==> src/rtl/rsa_modexp_core.sv <==
// Constant-time modular exponentiation, data_out = data_in^exp mod n.
// One bit-serial radix-2 Montgomery engine shared by every step of the ladder.
module rsa_modexp_core #(
  parameter int unsigned       n_bit  = 12,
  parameter logic [n_bit-1:0] n      = 12'd3551,
  parameter logic [n_bit-1:0] Rmodn  = 12'd545,
  parameter logic [n_bit-1:0] R2modn = 12'd2292
) (
  input  logic             clk,
  input  logic             rst_n,
  input  logic             start,
  input  logic [n_bit-1:0] exp,
  input  logic [n_bit-1:0] data_in,
  output logic [n_bit-1:0] data_out,
  output logic             done,
  output logic             busy
);

  localparam int W  = n_bit + 2;
  localparam int CW = $clog2(n_bit + 1);
  localparam int IW = $clog2(n_bit);

  typedef enum logic [2:0] {
    S_IDLE,
    S_LOAD,
    S_TOMONT,
    S_SQR,
    S_MUL,
    S_FROM,
    S_DONE
  } state_t;

  state_t st, nxt;

  logic [n_bit-1:0] base_r;
  logic [n_bit-1:0] ex_r;
  logic [n_bit-1:0] acc;
  logic [n_bit-1:0] xm;
  logic [IW-1:0]    idx;
  logic [CW-1:0]    cnt;
  logic [W-1:0]     a_r;

  logic [n_bit-1:0] op_a;
  logic [n_bit-1:0] op_b;
  logic             a_bit;
  logic [W-1:0]     sum1;
  logic [W-1:0]     sum2;
  logic [W-1:0]     a_next;
  logic [n_bit-1:0] res;
  logic             mp_last;

  assign mp_last = (cnt == CW'(n_bit));

  always_ff @(posedge clk or negedge rst_n) begin
    if (!rst_n) st <= S_IDLE;
    else        st <= nxt;
  end

  always_comb begin
    nxt = st;
    unique case (st)
      S_IDLE:   if (start) nxt = S_LOAD;
      S_LOAD:   nxt = S_TOMONT;
      S_TOMONT: if (mp_last) nxt = S_SQR;
      S_SQR:    if (mp_last) nxt = S_MUL;
      S_MUL: begin
        if (mp_last)
          nxt = (idx == '0) ? S_FROM : S_SQR;
      end
      S_FROM:   if (mp_last) nxt = S_DONE;
      S_DONE:   if (!start) nxt = S_IDLE;
      default:  nxt = S_IDLE;
    endcase
  end

  // Operand select for the shared Montgomery engine
  always_comb begin
    op_a = '0;
    op_b = '0;
    unique case (st)
      S_TOMONT: begin
        op_a = base_r;
        op_b = R2modn;
      end
      S_SQR: begin
        op_a = acc;
        op_b = acc;
      end
      S_MUL: begin
        op_a = acc;
        op_b = xm;
      end
      S_FROM: begin
        op_a = acc;
        op_b = n_bit'(1);
      end
      default: ;
    endcase
  end

  // A stays below 2n, so A + b + n fits in n_bit+2 bits
  always_comb begin
    a_bit  = |(op_a & (n_bit'(1) << cnt));
    sum1   = a_r + (a_bit ? {2'b00, op_b} : '0);
    sum2   = sum1[0] ? sum1 + W'(n) : sum1;
    a_next = sum2 >> 1;
    res    = n_bit'((a_r >= W'(n)) ? a_r - W'(n) : a_r);
  end

  always_ff @(posedge clk or negedge rst_n) begin
    if (!rst_n) begin
      base_r   <= '0;
      ex_r     <= '0;
      acc      <= '0;
      xm       <= '0;
      idx      <= '0;
      cnt      <= '0;
      a_r      <= '0;
      data_out <= '0;
      done     <= 1'b0;
      busy     <= 1'b0;
    end else begin
      unique case (st)
        S_IDLE: begin
          if (start) begin
            base_r <= data_in;
            ex_r   <= exp;
            busy   <= 1'b1;
          end
        end
        S_LOAD: begin
          acc <= Rmodn;
          idx <= IW'(n_bit - 1);
          cnt <= '0;
          a_r <= '0;
        end
        S_TOMONT, S_SQR, S_MUL, S_FROM: begin
          if (!mp_last) begin
            cnt <= cnt + 1'b1;
            a_r <= a_next;
          end else begin
            cnt <= '0;
            a_r <= '0;
            unique case (st)
              S_TOMONT: xm <= res;
              S_SQR:    acc <= res;
              S_MUL: begin
                if (ex_r[idx]) acc <= res;
                if (idx != '0) idx <= idx - 1'b1;
              end
              default: begin
                data_out <= res;
                done     <= 1'b1;
                busy     <= 1'b0;
              end
            endcase
          end
        end
        S_DONE: if (!start) done <= 1'b0;
        default: ;
      endcase
    end
  end

endmodule

==> config.mk <==
export PLATFORM = ihp-sg13g2
export DESIGN_NAME = rsa_modexp_core
export DESIGN_NICKNAME = d
export VERILOG_FILES = /design/src/rtl/rsa_modexp_core.sv
export SDC_FILE = /design/constraint.sdc
export NUM_CORES = 1
export LEC_CHECK = 0
export BUFFER_PORTS_ARGS = -buffer_cell sg13g2_buf_2
export CAP_MARGIN = 15
export CORE_MARGIN = 30
export CORE_UTILIZATION = 50
export DETAILED_ROUTE_END_ITERATION = 8
export PLACE_DENSITY = 0.82
export SLEW_MARGIN = 20
export SYNTH_ARGS = -nofsm -noshare
export SYNTH_HDL_FRONTEND = slang
export SYNTH_SLANG_ARGS = --single-unit
==> constraint.sdc <==
create_clock -name clk -period 2.6 [get_ports clk]
set_input_delay 0.52 -clock clk [delete_from_list [all_inputs] [get_ports clk]]
set_output_delay 0.52 -clock clk [all_outputs]
set_load 0.01 [all_outputs]
After elaboration in Yosys (flattened, before gate mapping)
Index checks and enable logic that the tools add are counted. Widths: inputs -> output; s select.

Flip-flop bits (word level): 87. Bits of input ports: 27.

Add/sub/neg operators: 5. Order comparisons: 2. Equal/unequal tests: 19. Shift-type cells: 1. Mux-type cells: 35. Bitwise logic cells: 2. Reduce and logical (&&, ||, !) cells: 18.

Operator list (number): $pmux 12 s2 (3); $mux 12 (4); $pmux 12 s4 (1); $pmux 14 s2 (1); $mux 3 (7); $pmux 3 s7 (1); $ne 2x2->1 const B (10); $mux 4 (4); $pmux 4 s2 (2); $reduce_and 4->1 (4); $add 14x12->14 (1); $add 14x12->14 const B (1); $ge 14x12->1 const B (1); $mux 14 (1); $mux 13 (1); $and 12x12->12 (1); $reduce_or 12->1 (1); $shl 1x4->12 const A (1); $sub 12x12->12 const B (1); $eq 3x3->1 const B (3); $mux 1 (7); $eq 3x2->1 const B (2); $ne 3x3->1 const B (2); $reduce_and 3->1 (2); 16 further kinds (20).

Longest topological paths before layout
Gate-level depths: netlist of the first run.

Depth after elaboration: 11. Depth in mapped cells: 19.

Worst setup path before layout of the first run
No wires, ideal clock.

Kind: register to register. Start point: register st[1]. End point: register a_r[11]. Setup time: 0.126 ns. Data arrival time: 2.442 ns. Required time: 2.474 ns. Path slack: 0.032 ns. Cell stages (with the launch flop): 19. Buffers on the path: 3. Period minus slack after synthesis: 2.568 ns. Cells stage by stage: dfrbpq_1 -> buf_8 -> nor2b_2 -> buf_8 -> a22oi_1 -> o21ai_1 -> a221oi_1 -> nor4_2 -> a21oi_2 -> a221oi_1 -> nand4_1 -> nand4_1 -> buf_8 -> mux2_1 -> nor4_1 -> nand4_1 -> a21oi_2 -> xnor2_1 -> o21ai_1.

Cells in the longest elaborated chain, start to end: 11.

Ends and longest elaborated chain: start, declared (line 33) `state_t st, nxt;`; start signal, assigned (line 56) `else st <= nxt;`; $eq 3x3->1 or $eq 3x2->1 (tied branches) (line 80, 123); $reduce_or 3->1 (no source line); $pmux 12 s2 (line 80) `unique case (st)`; $and 12x12->12 (line 103) `a_bit = |(op_a & (n_bit'(1) << cnt));`; $reduce_or 12->1 (line 103); $mux 12 (line 104) `sum1 = a_r + (a_bit ? {2'b00, op_b} : '0);`; $add 14x12->14 (line 104); $add 14x12->14 (line 105) `sum2 = sum1[0] ? sum1 + W'(n) : sum1;`; $mux 14 (line 105); $mux 13 (line 138) `if (!mp_last) begin`; $pmux 14 s2 (line 123) `unique case (st)`; end signal, assigned (line 140) `a_r <= a_next;`; end, declared (line 41) `logic [W-1:0] a_r;`.

Parallel ways exist; a longest one is shown, timed or not. The select of a mux whose other input is x is not followed. A chain may end at the register's enable or synchronous reset.

Worst setup path in the final report of the first run
Start point: register st[1]. End point: register a_r[10].

Same word-level chain as after synthesis.

==> flow_summary.ini, run 1 <==
[critical_path]
critPathTopFamily = simple AND/OR/NAND/NOR gates
rr_startpoint = st[1]
path_cells = nor2b_2, a22oi_1, o21ai_1, buf_2, buf_1, buf_1, a22oi_1, nor3_1, nor4_1, a221oi_1, nand4_1, nand4_1, buf_4, mux2_1, nor4_2, nand4_1, buf_1, xor2_1, o21ai_1
critPathBufInv = 5
cp-end-kind = register
crit_arrival_ps = 2890
crit_fanout = 5
start_kind = register
r2r_end = a_r[10]
critPathMaxStageDelay_ps = 210
critPathKind = register to register
crit_slowest_cell = a221oi_1
r2r_setup_slack_ps = -110
worstPathRequired_ps = 2780
r2r_cells = 19

[clock_tree]
clk_path_buf_depth = 2
cts_sinks = 86
cts_tree = built
cts_made_buffers = 17
insertion_delay_ps = 310
htreeDepth = 4
clkTransAtPathRegs_ps = 30
root_buffer = buf_8

[timing]
tightest_slew_ps = 447
hold_ws_ps = 286
rsz0062_at_grt = yes
min_period_over_period_pct = 104
setup_ws_ps = -110
setup_viol = 6
slew_headroom_pct = 82.2
finalMaxSlewViolations = 0
clock_skew_ps = 19.8
drv_fanout = 1
hold_viol = 0
fmax_mhz = 369
period_needed_ps = 2710
setup_tns_ps = -402

[yosys]
yosysSeqAreaShare_pct = 42.8
synth.most_common_cell = dfrbpq_1
yosys.area.top_type = dfrbpq_1
avgSynthCellArea_um2 = 15.5
synth_area_um2 = 9840
yosysUniqueCellTypes = 33
synthTopCellsByArea = dfrbpq_1, mux2_1, o21ai_1, nand2_1, a21oi_1
yosys.area.top_type_share_pct = 42.8
syn_nets = 663
synthFlopType = dfrbpq_1
synthCells = 636
synthTopCellsByCount = dfrbpq_1, nand2_1, o21ai_1, nor2_1, buf_1
ys_warn_count = 1
ys_seq_elements = 86

[floorplanning]
coreArea_um2 = 19500
pin_count = 41
dieHeight_um = 200
die_x_um = 200
row_count = 37
taps = 0
start_util_pct = 50.4
dieArea_um2 = 40100

[pwr]
power.density_nw_per_um2 = 616
power_mw = 7.22
p_leak_nw = 577
peakVddDrop_v = 0.0111

[routing]
detail_route.iter0.violations = 454
dr.pass1.iters = 4
wl_um = 22500
wl_per_cell_um = 28.4
drcViolationCount = 0
vias = 5506
viasPerCell = 6.94
ant_nets = 0

[finish]
fillers = 958
areaGrowthSynthToFinish_pct = 19.1
final_nets = 812
final_cells = 793
final_util_pct = 60.0
design_area_um2 = 11700
drive_gt1_share_pct = 12.2
n_antenna_cell = 0

[min_path]
hold_end = data_out[10]
worstHoldStart = data_out[10]
whs_path_depth = 2
hold_path_class = register to register

[place]
pre_cts_slack_ps = -183
dpl.cell_count = 703
placed_area_um2 = 10400
portBuffers = 40
hpwl_um = 15800
gp_congestion = 0.547

[run_status]
violations = max-fanout violations, negative setup slack
status = finished with violations

[grt]
grt_pass1_wl_um = 35500
grt_max_degree = 17
globalRouteTotalUtil_pct = 7.66
grt_pass1_vias = 5342
antenna_found_initial = 0
grt.overflow.total = 0

[run]
cap_violations = 0
[area by class of cell]
class | instances | area [µm²] | share of cell area [%]
Clock buffer | 17 | 749 | 6.39
Clock inverter | 10 | 54.4 | 0.464
Inverter | 25 | 142 | 1.21
Multi-Input combinational cell | 471 | 5100 | 43.5
Sequential cell | 86 | 4220 | 36.0
Timing Repair Buffer | 184 | 1460 | 12.4
[layer usage]
metal | global-route usage, % | vias up | wire, µm
Metal3 | 10.5 | 385 | 8770
Metal1 | - | 2575 | -
Metal4 | 1.83 | 10 | 2740
Metal2 | 19.5 | 2536 | 11000
Metal5 | 0 | - | 31
[where the power goes]
part           switching, mW  internal (mW)
logic                   1.71           1.34
clock network          0.423          0.932
registers              0.307           2.52
[state kept, by name (all words and copies together) (netlist names)]
| signal | count |
|---|---|
| xm | 12 |
| data_out | 12 |
| st | 3 |
| acc | 12 |
| busy | 1 |
| ex_r | 12 |
| done | 1 |
| idx | 4 |
| base_r | 12 |
| a_r | 13 |
| cnt | 4 |
[logic make-up (layout without fill, tap and decap cells)]
logic type,Yosys count,in the layout,share of synthesized area [%]
AO/OA/AOI/OAI,154,154,15.5
XOR/XNOR,34,34,5.02
buffers and inverters,79,236,5.96
flip-flops,86,86,42.8
multiplexers,51,51,10.6
AND/OR/NAND/NOR,232,232,20.1
[cells in the final DEF, fill, tap and decap left out, types with 2 or more instances in the layout]
cell / count
buf_1: 127
dfrbpq_1: 83
nand2_1: 72
o21ai_1: 72
buf_2: 55
nor2_1: 52
mux2_1: 45
a21oi_1: 42
inv_1: 34
xnor2_1: 25
nor3_1: 18
buf_16: 16
nand3_1: 15
a21o_1: 14
a22oi_1: 14
and2_1: 11
nand4_1: 11
xor2_1: 9
nand2b_1: 8
or2_1: 7
nor2b_1: 7
a21oi_2: 7
and3_1: 6
mux4_1: 6
a221oi_1: 5
nand3b_1: 4
nor4_1: 4
nor2_2: 4
nor2b_2: 3
and4_1: 3
dfrbpq_2: 3
nor4_2: 2
buf_8: 2
[worst min-delay path: cells and delay by family, from the launching register on]
| family | cells | cell delay [ps] |
|---|---|---|
| flip-flops | 1 | 170 |
| AND/OR/NAND/NOR | 1 | 30 |
| AO/OA/AOI/OAI | 1 | 40 |
[timing repair]
item / CTS / global route
pin swaps: 14 / 27
hold buffers: 0 / 0
endpoints found under the setup margin: 4 / 9
gates resized for setup: 7 / 20
setup buffers: 66 / 13
[how the worst max path moves through the flow]
| stage | start | end | slack (ps) | cells past startpoint |
|---|---|---|---|---|
| floorplan | st[1] | a_r[11] | 30 | 18 |
| global placement | st[0] | a_r[10] | -3 | 17 |
| detailed placement | st[0] | a_r[10] | -180 | 17 |
| CTS | st[1] | a_r[10] | -5 | 16 |
| global route | st[1] | a_r[10] | -210 | 17 |
| finish | st[1] | a_r[10] | -110 | 19 |
(Power assumes the default switching activity.)
==> run 2: changes to the inputs <==
--- a/config.mk
+++ b/config.mk
@@ -7,7 +7,7 @@
 export LEC_CHECK = 0
 export BUFFER_PORTS_ARGS = -buffer_cell sg13g2_buf_2
 export CAP_MARGIN = 15
-export CORE_MARGIN = 30
+export CORE_MARGIN = 24
 export CORE_UTILIZATION = 50
 export DETAILED_ROUTE_END_ITERATION = 8
 export PLACE_DENSITY = 0.82
==> run 2 against run 1 <==
Effect of this change:
- the flow still finishes with violations (max-fanout violations, negative setup slack)
- sequential share of layout area up 1.3 points
- critical path depth decreased by 2
- die area is 12% lower
- largest power group unchanged
==> flow_summary.ini, run 2 (synthesis gave the netlist of run 1 again) <==
[finish]
drive_gt1_share_pct = 11.8
final_nets = 763
layout.cells.most_common = buf_1
final_cell_mix = buf_1, dfrbpq_1, o21ai_1, nand2_1, nor2_1
largest_register_ffs = 13
areaGrowthSynthToFinish_pct = 15.0
top_register = a_r
n_antenna_cell = 0
design_area_um2 = 11300

[floorplanning]
start_util_pct = 51.6
pin_count = 41
dieHeight_um = 188
die_x_um = 188
dieArea_um2 = 35500
taps = 0
coreArea_um2 = 19100
row_count = 36

[critical_path]
crit_arrival_ps = 2870
r2r_end = a_r[10]
r2r_cells = 17
rr_startpoint = st[1]
start_kind = register
worstPathRequired_ps = 2770
crit_fanout = 5
r2r_setup_slack_ps = -100
cp-end-kind = register
cpMostUsedCell = nand4_1
path_cells = buf_2, nor2b_2, a22oi_1, o21ai_1, a221oi_1, nor4_2, a21oi_2, a221oi_1, nand4_1, nand4_1, buf_4, mux2_1, nor4_2, nand4_1, buf_1, xor2_1, o21ai_1
critPathKind = register to register
critPathMaxStageDelay_ps = 260
crit_slowest_cell = nor4_2

[timing]
setup_viol = 4
drv_fanout = 1
slew_headroom_pct = 80.3
clock_skew_ps = 14.7
fmax_mhz = 370
tightest_slew_ps = 495
period_needed_ps = 2700
hold_ws_ps = 289
finalMaxSlewViolations = 0
hold_viol = 0
setup_ws_ps = -101
rsz0062_at_grt = yes
min_period_over_period_pct = 104

[clock_tree]
clkTransAtPathRegs_ps = 30
cts_tree = built
cts_sinks = 86
clk_path_buf_depth = 2
htreeDepth = 4
cts_made_buffers = 17
insertion_delay_ps = 300
root_buffer = buf_8

[pwr]
clockPowerShare_pct = 19.5
p_leak_nw = 564
comb_power_share_pct = 40.4
power_mw = 7.00
swShare_pct = 33.2
net-switching-power_mw = 2.32
p_seq_share_pct = 40.1
peakVddDrop_v = 0.0196
power.density_nw_per_um2 = 618
p_int_mw = 4.68

[min_path]
hold_end = data_out[3]
hold_path_class = register to register
worstHoldStart = data_out[3]
whs_path_depth = 2

[routing]
dr.pass1.iters = 5
ant_nets = 0
detail_route.iter0.violations = 472
drcViolationCount = 0
wl_per_cell_um = 27.2
wl_um = 20200
vias = 5172
viasPerCell = 6.95

[grt]
globalRouteTotalUtil_pct = 7.62
grt_pass1_wl_um = 32000
grt_pass1_vias = 4821
antenna_found_initial = 0
grt_max_degree = 17
grt.overflow.total = 0

[place]
portBuffers = 40
pre_cts_slack_ps = -133
gp_congestion = 0.502
placed_area_um2 = 10300
hpwl_um = 15200

[run_status]
status = finished with violations
violations = max-fanout violations, negative setup slack

[run]
cap_violations = 0
run 2: cell types whose count changed in the layout (fill, tap and decap cells not counted), moves of 2 or more:
| cell | before | now |
|---|---|---|
| a21o_1 | 14 | 12 |
| nor2_1 | 52 | 54 |
| nor2_2 | 4 | 2 |
| a21oi_2 | 7 | 4 |
| a21o_2 | 0 | 2 |
| a21oi_1 | 42 | 45 |
| buf_2 | 55 | 50 |
| buf_1 | 127 | 84 |
run 2: what timing repair did:
action                                  in CTS  in global routing
setup buffers                                8                  8
endpoints found under the setup margin       5                  6
hold buffers                                 0                  0
pin swaps                                   10                 14
resized for setup                            6                 12
run 2: worst max path at each step:
stage | from | to | slack, ps | cells past startpoint
2_1_floorplan | st[1] | a_r[11] | 30 | 18
3_3_place_gp | cnt[0] | a_r[10] | 20 | 16
3_5_place_dp | st[1] | a_r[10] | -130 | 15
4_1_cts | st[1] | a_r[10] | -30 | 17
5_1_grt | st[1] | a_r[10] | -280 | 17
6_report | st[1] | a_r[10] | -100 | 17
run 2: metal layers:
layer,share of wire [%],GRT usage [%],up-vias,wire (µm)
Metal5,0.13,0,-,27
Metal3,41,10.8,263,8230
Metal4,6.7,0,4,1360
Metal2,52,20.9,2424,10600
Metal1,-,-,2481,-
run 2: stage by stage:
stage	TNS [ps]	instances	util [%]
2_1_floorplan	0	636	-
3_3_place_gp	0	701	54.2
3_5_place_dp	-331	701	54.2
4_1_cts	-36.8	736	58.9
5_1_grt	-1100	744	59.4
6_report	-248	744	59.4
run 2: area by class of cell:
| cell class | count | area [µm²] |
|---|---|---|
| Timing Repair Buffer | 135 | 1080 |
| Inverter | 25 | 138 |
| Clock buffer | 17 | 749 |
| Fill cell | 949 | 7750 |
| Multi-Input combinational cell | 471 | 5080 |
| Clock inverter | 10 | 54.4 |
| Sequential cell | 86 | 4220 |
run 2: power by group through the flow:
stage               Clock (mW)  Combinational, mW  Sequential, mW
floorplan                    0               2.13            2.63
global placement             0               2.47            2.80
detailed placement           0               2.59            2.81
CTS                       1.38               2.68            2.80
global route              1.44               3.08            2.85
finish                    1.37               2.83            2.81
run 2: worst max-delay path: cells and delay by family, from the launching register on:
kind            cells  cell delay [ps]
simple gates        6              900
compound gates      6              900
buf+inv             3              320
flops               1              190
mux                 1              170
xor+xnor            1              100
==> run 3: changes to the inputs <==
--- a/config.mk
+++ b/config.mk
@@ -5,12 +5,14 @@
 export SDC_FILE = /design/constraint.sdc
 export NUM_CORES = 1
 export LEC_CHECK = 0
+export ABC_AREA = 1
 export BUFFER_PORTS_ARGS = -buffer_cell sg13g2_buf_2
 export CAP_MARGIN = 15
+export CORE_ASPECT_RATIO = 1.25
 export CORE_MARGIN = 24
 export CORE_UTILIZATION = 50
 export DETAILED_ROUTE_END_ITERATION = 8
-export PLACE_DENSITY = 0.82
+export PLACE_DENSITY = 0.83
 export SLEW_MARGIN = 20
 export SYNTH_ARGS = -nofsm -noshare
 export SYNTH_HDL_FRONTEND = slang
==> run 3 against run 2 <==
Effect of this change:
- the flow finishes with violations (max-fanout violations)
- maximum frequency grew 7.2%
- clock skew shrank 6.9 ps
- synthesized cell count shrank 5.7%
- global-route usage shrank 0.37 points
- register-to-register slack gained 180 ps
- setup slack gained 180 ps
- combinational power shrank 32%
- wire length shrank 13%
- critical path type unchanged
- critical endpoint is now a_r[12]
- largest cell class is now sequential cells
==> flow_summary.ini, run 3 <==
[routing]
ant_nets = 0
wl_um = 17700
wl_metal3_um = 6830
dr_wl_metal4_um = 1140
vias = 4536
wl_per_cell_um = 25.3
dr.pass1.iters = 4
viasPerCell = 6.49
wirelength_metal2_um = 9720
detail_route.iter0.violations = 344
drcViolationCount = 0

[floorplanning]
taps = 0
start_util_pct = 51.8
dieHeight_um = 197
pin_count = 41
row_count = 38
coreArea_um2 = 17000
dieArea_um2 = 32800
die_x_um = 167

[clock_tree]
insertion_delay_ps = 300
cts_made_buffers = 17
cts_tree = built
htreeDepth = 4
root_buffer = buf_8
cts_sinks = 86
clkTransAtPathRegs_ps = 30
clk_path_buf_depth = 2
ctsHoldBuffers = 0

[timing]
drv_fanout = 1
min_period_over_period_pct = 96.9
slew_headroom_pct = 90.2
clock_skew_ps = 7.77
rsz0062_at_grt = yes
hold_viol = 0
finalMaxSlewViolations = 0
fmax_mhz = 397
tightest_slew_ps = 246
setup_viol = 0
period_needed_ps = 2520

[critical_path]
worstPathRequired_ps = 2780
critPathTopFamily = simple AND/OR/NAND/NOR gates
critPathBufInv = 2
critPathKind = register to register
crit_fanout = 7
cp-end-kind = register
cpMostUsedCell = nand2_2
crit_slowest_cell = dfrbpq_2
critPathMaxStageDelay_ps = 230
start_kind = register
crit_arrival_ps = 2690

[finish]
final_nets = 718
final_cells = 699
n_antenna_cell = 0
areaGrowthSynthToFinish_pct = 15.6
final_cell_mix = nand2_1, dfrbpq_1, inv_1, nor2_1, o21ai_1
layout.cells.most_common = nand2_1
top_register = a_r
design_area_um2 = 10200
fillers = 881
drive_gt1_share_pct = 14.9
largest_register_ffs = 13

[place]
hpwl_um = 13300
dpl.cell_count = 655
gp_congestion = 0.507
placed_area_um2 = 9240
portBuffers = 40

[pwr]
net-switching-power_mw = 1.85
peakVddDrop_v = 0.0103
power_mw = 6.06
p_leak_nw = 494
p_int_mw = 4.21
p_seq_share_pct = 45.7
swShare_pct = 30.5
power.density_nw_per_um2 = 594
clockPowerShare_pct = 22.4
comb_power_share_pct = 31.9

[min_path]
hold_path_class = register to register

[yosys]
syn_nets = 627
yosysSeqAreaShare_pct = 47.7
yosysUniqueCellTypes = 32
yosys.area.top_type_share_pct = 47.7
synthTopCellsByArea = dfrbpq_1, nand2_1, o21ai_1, nor2_1, a21oi_1
ys_seq_elements = 86
synth.most_common_cell = nand2_1
yosys.area.top_type = dfrbpq_1
synthTopCellsByCount = nand2_1, dfrbpq_1, nor2_1, inv_1, o21ai_1
synth_area_um2 = 8830
synthCells = 600
avgSynthCellArea_um2 = 14.7
ys_warn_count = 1
synthFlopType = dfrbpq_1

[run]
cap_violations = 0

[grt]
grt.overflow.total = 0
grt_pass1_wl_um = 27900
globalRouteTotalUtil_pct = 7.25
grt_max_degree = 17
antenna_found_initial = 0
grt_pass1_vias = 4257

[run_status]
status = finished with violations
violations = max-fanout violations
==> run 3: logic make-up after synthesis <==
group / after synthesis / share of synthesized area, %
AND/OR/NAND/NOR: 271 / 25.3
AO/OA/AOI/OAI: 117 / 12.7
flip-flops: 86 / 47.7
buffers and inverters: 85 / 6.64
multiplexers: 23 / 4.73
XOR/XNOR: 18 / 2.96
==> run 3: metrics by stage <==
stage	setup TNS, ps	hold slack, ps	utilization, %	worst slack (ps)
after floorplan	0	270	-	428
after global placement	0	282	54.3	101
after detailed placement	-90.7	296	54.3	-53.7
after CTS	0	306	59.1	14.4
after global routing	-488	315	59.9	-163
final	0	304	59.9	80.9
==> run 3: worst register-to-register path: stages, from the launching register on <==
cell and delay [ps]:
dfrbpq_2 230, inv_4 50, nor3_2 170, nand2_1 80, nor2b_1 90, a21oi_2 70, nand2_2 60, nand2_2 80
nand3_1 130, o21ai_1 140, nand2_1 90, nand2_2 50, nand2_2 50, nand3_1 60, nand3_1 110, nand3_1 100
nand3_1 90, buf_4 110, a21oi_2 70, nand4_1 140, nand2_2 70, nand2_2 50, nand2_2 40, nand3_1 100
nand2_1 60, nand2_1 60, nand2_2 40
==> run 3: worst paths after layout <==
| path | start | endpoint | slack (ps) | cells past startpoint |
|---|---|---|---|---|
| setup / recovery | cnt[1] | a_r[12] | 80 | 26 |
| hold / removal | data_out[0] | data_out[0] | 300 | 2 |
| setup reg to reg | cnt[1] | a_r[12] | 80 | 26 |
| hold reg to reg | data_out[0] | data_out[0] | 300 | 2 |
| max in group asynchronous | rst_n | xm[8] | 1420 | 4 |
| min in group asynchronous | rst_n | base_r[2] | 460 | 1 |
==> run 3: repair_timing <==
action,in CTS,in global routing
setup buffers,1,16
pin swaps,1,14
hold endpoints to repair,0,0
cloned,0,0
gates resized for setup,1,8
setup endpoints to repair,3,7
==> run 3: power by group through the flow <==
stage	clock, mW	combinational [mW]	sequential (mW)
finish	1.36	1.93	2.77
global route	1.42	2.14	2.81
CTS	1.37	1.88	2.77
detailed placement	0	1.84	2.77
global placement	0	1.79	2.76
floorplan	0	1.42	2.68
==> run 3: area by class of cell <==
class                           count  area [µm²]  area share [%]
Multi-Input combinational cell    429        4060            39.8
Clock inverter                     10        54.4           0.533
Sequential cell                    86        4220            41.3
Inverter                           64         368            3.61
Clock buffer                       17         749            7.34
Timing Repair Buffer               93         758            7.43
==> run 3: per-layer routing <==
layer	track usage, %	part of all wire (%)	vias up
Metal5	0	0.13	-
Metal4	0	6.4	5
Metal3	9.93	39	194
Metal2	20.2	55	2108
Metal1	-	-	2229
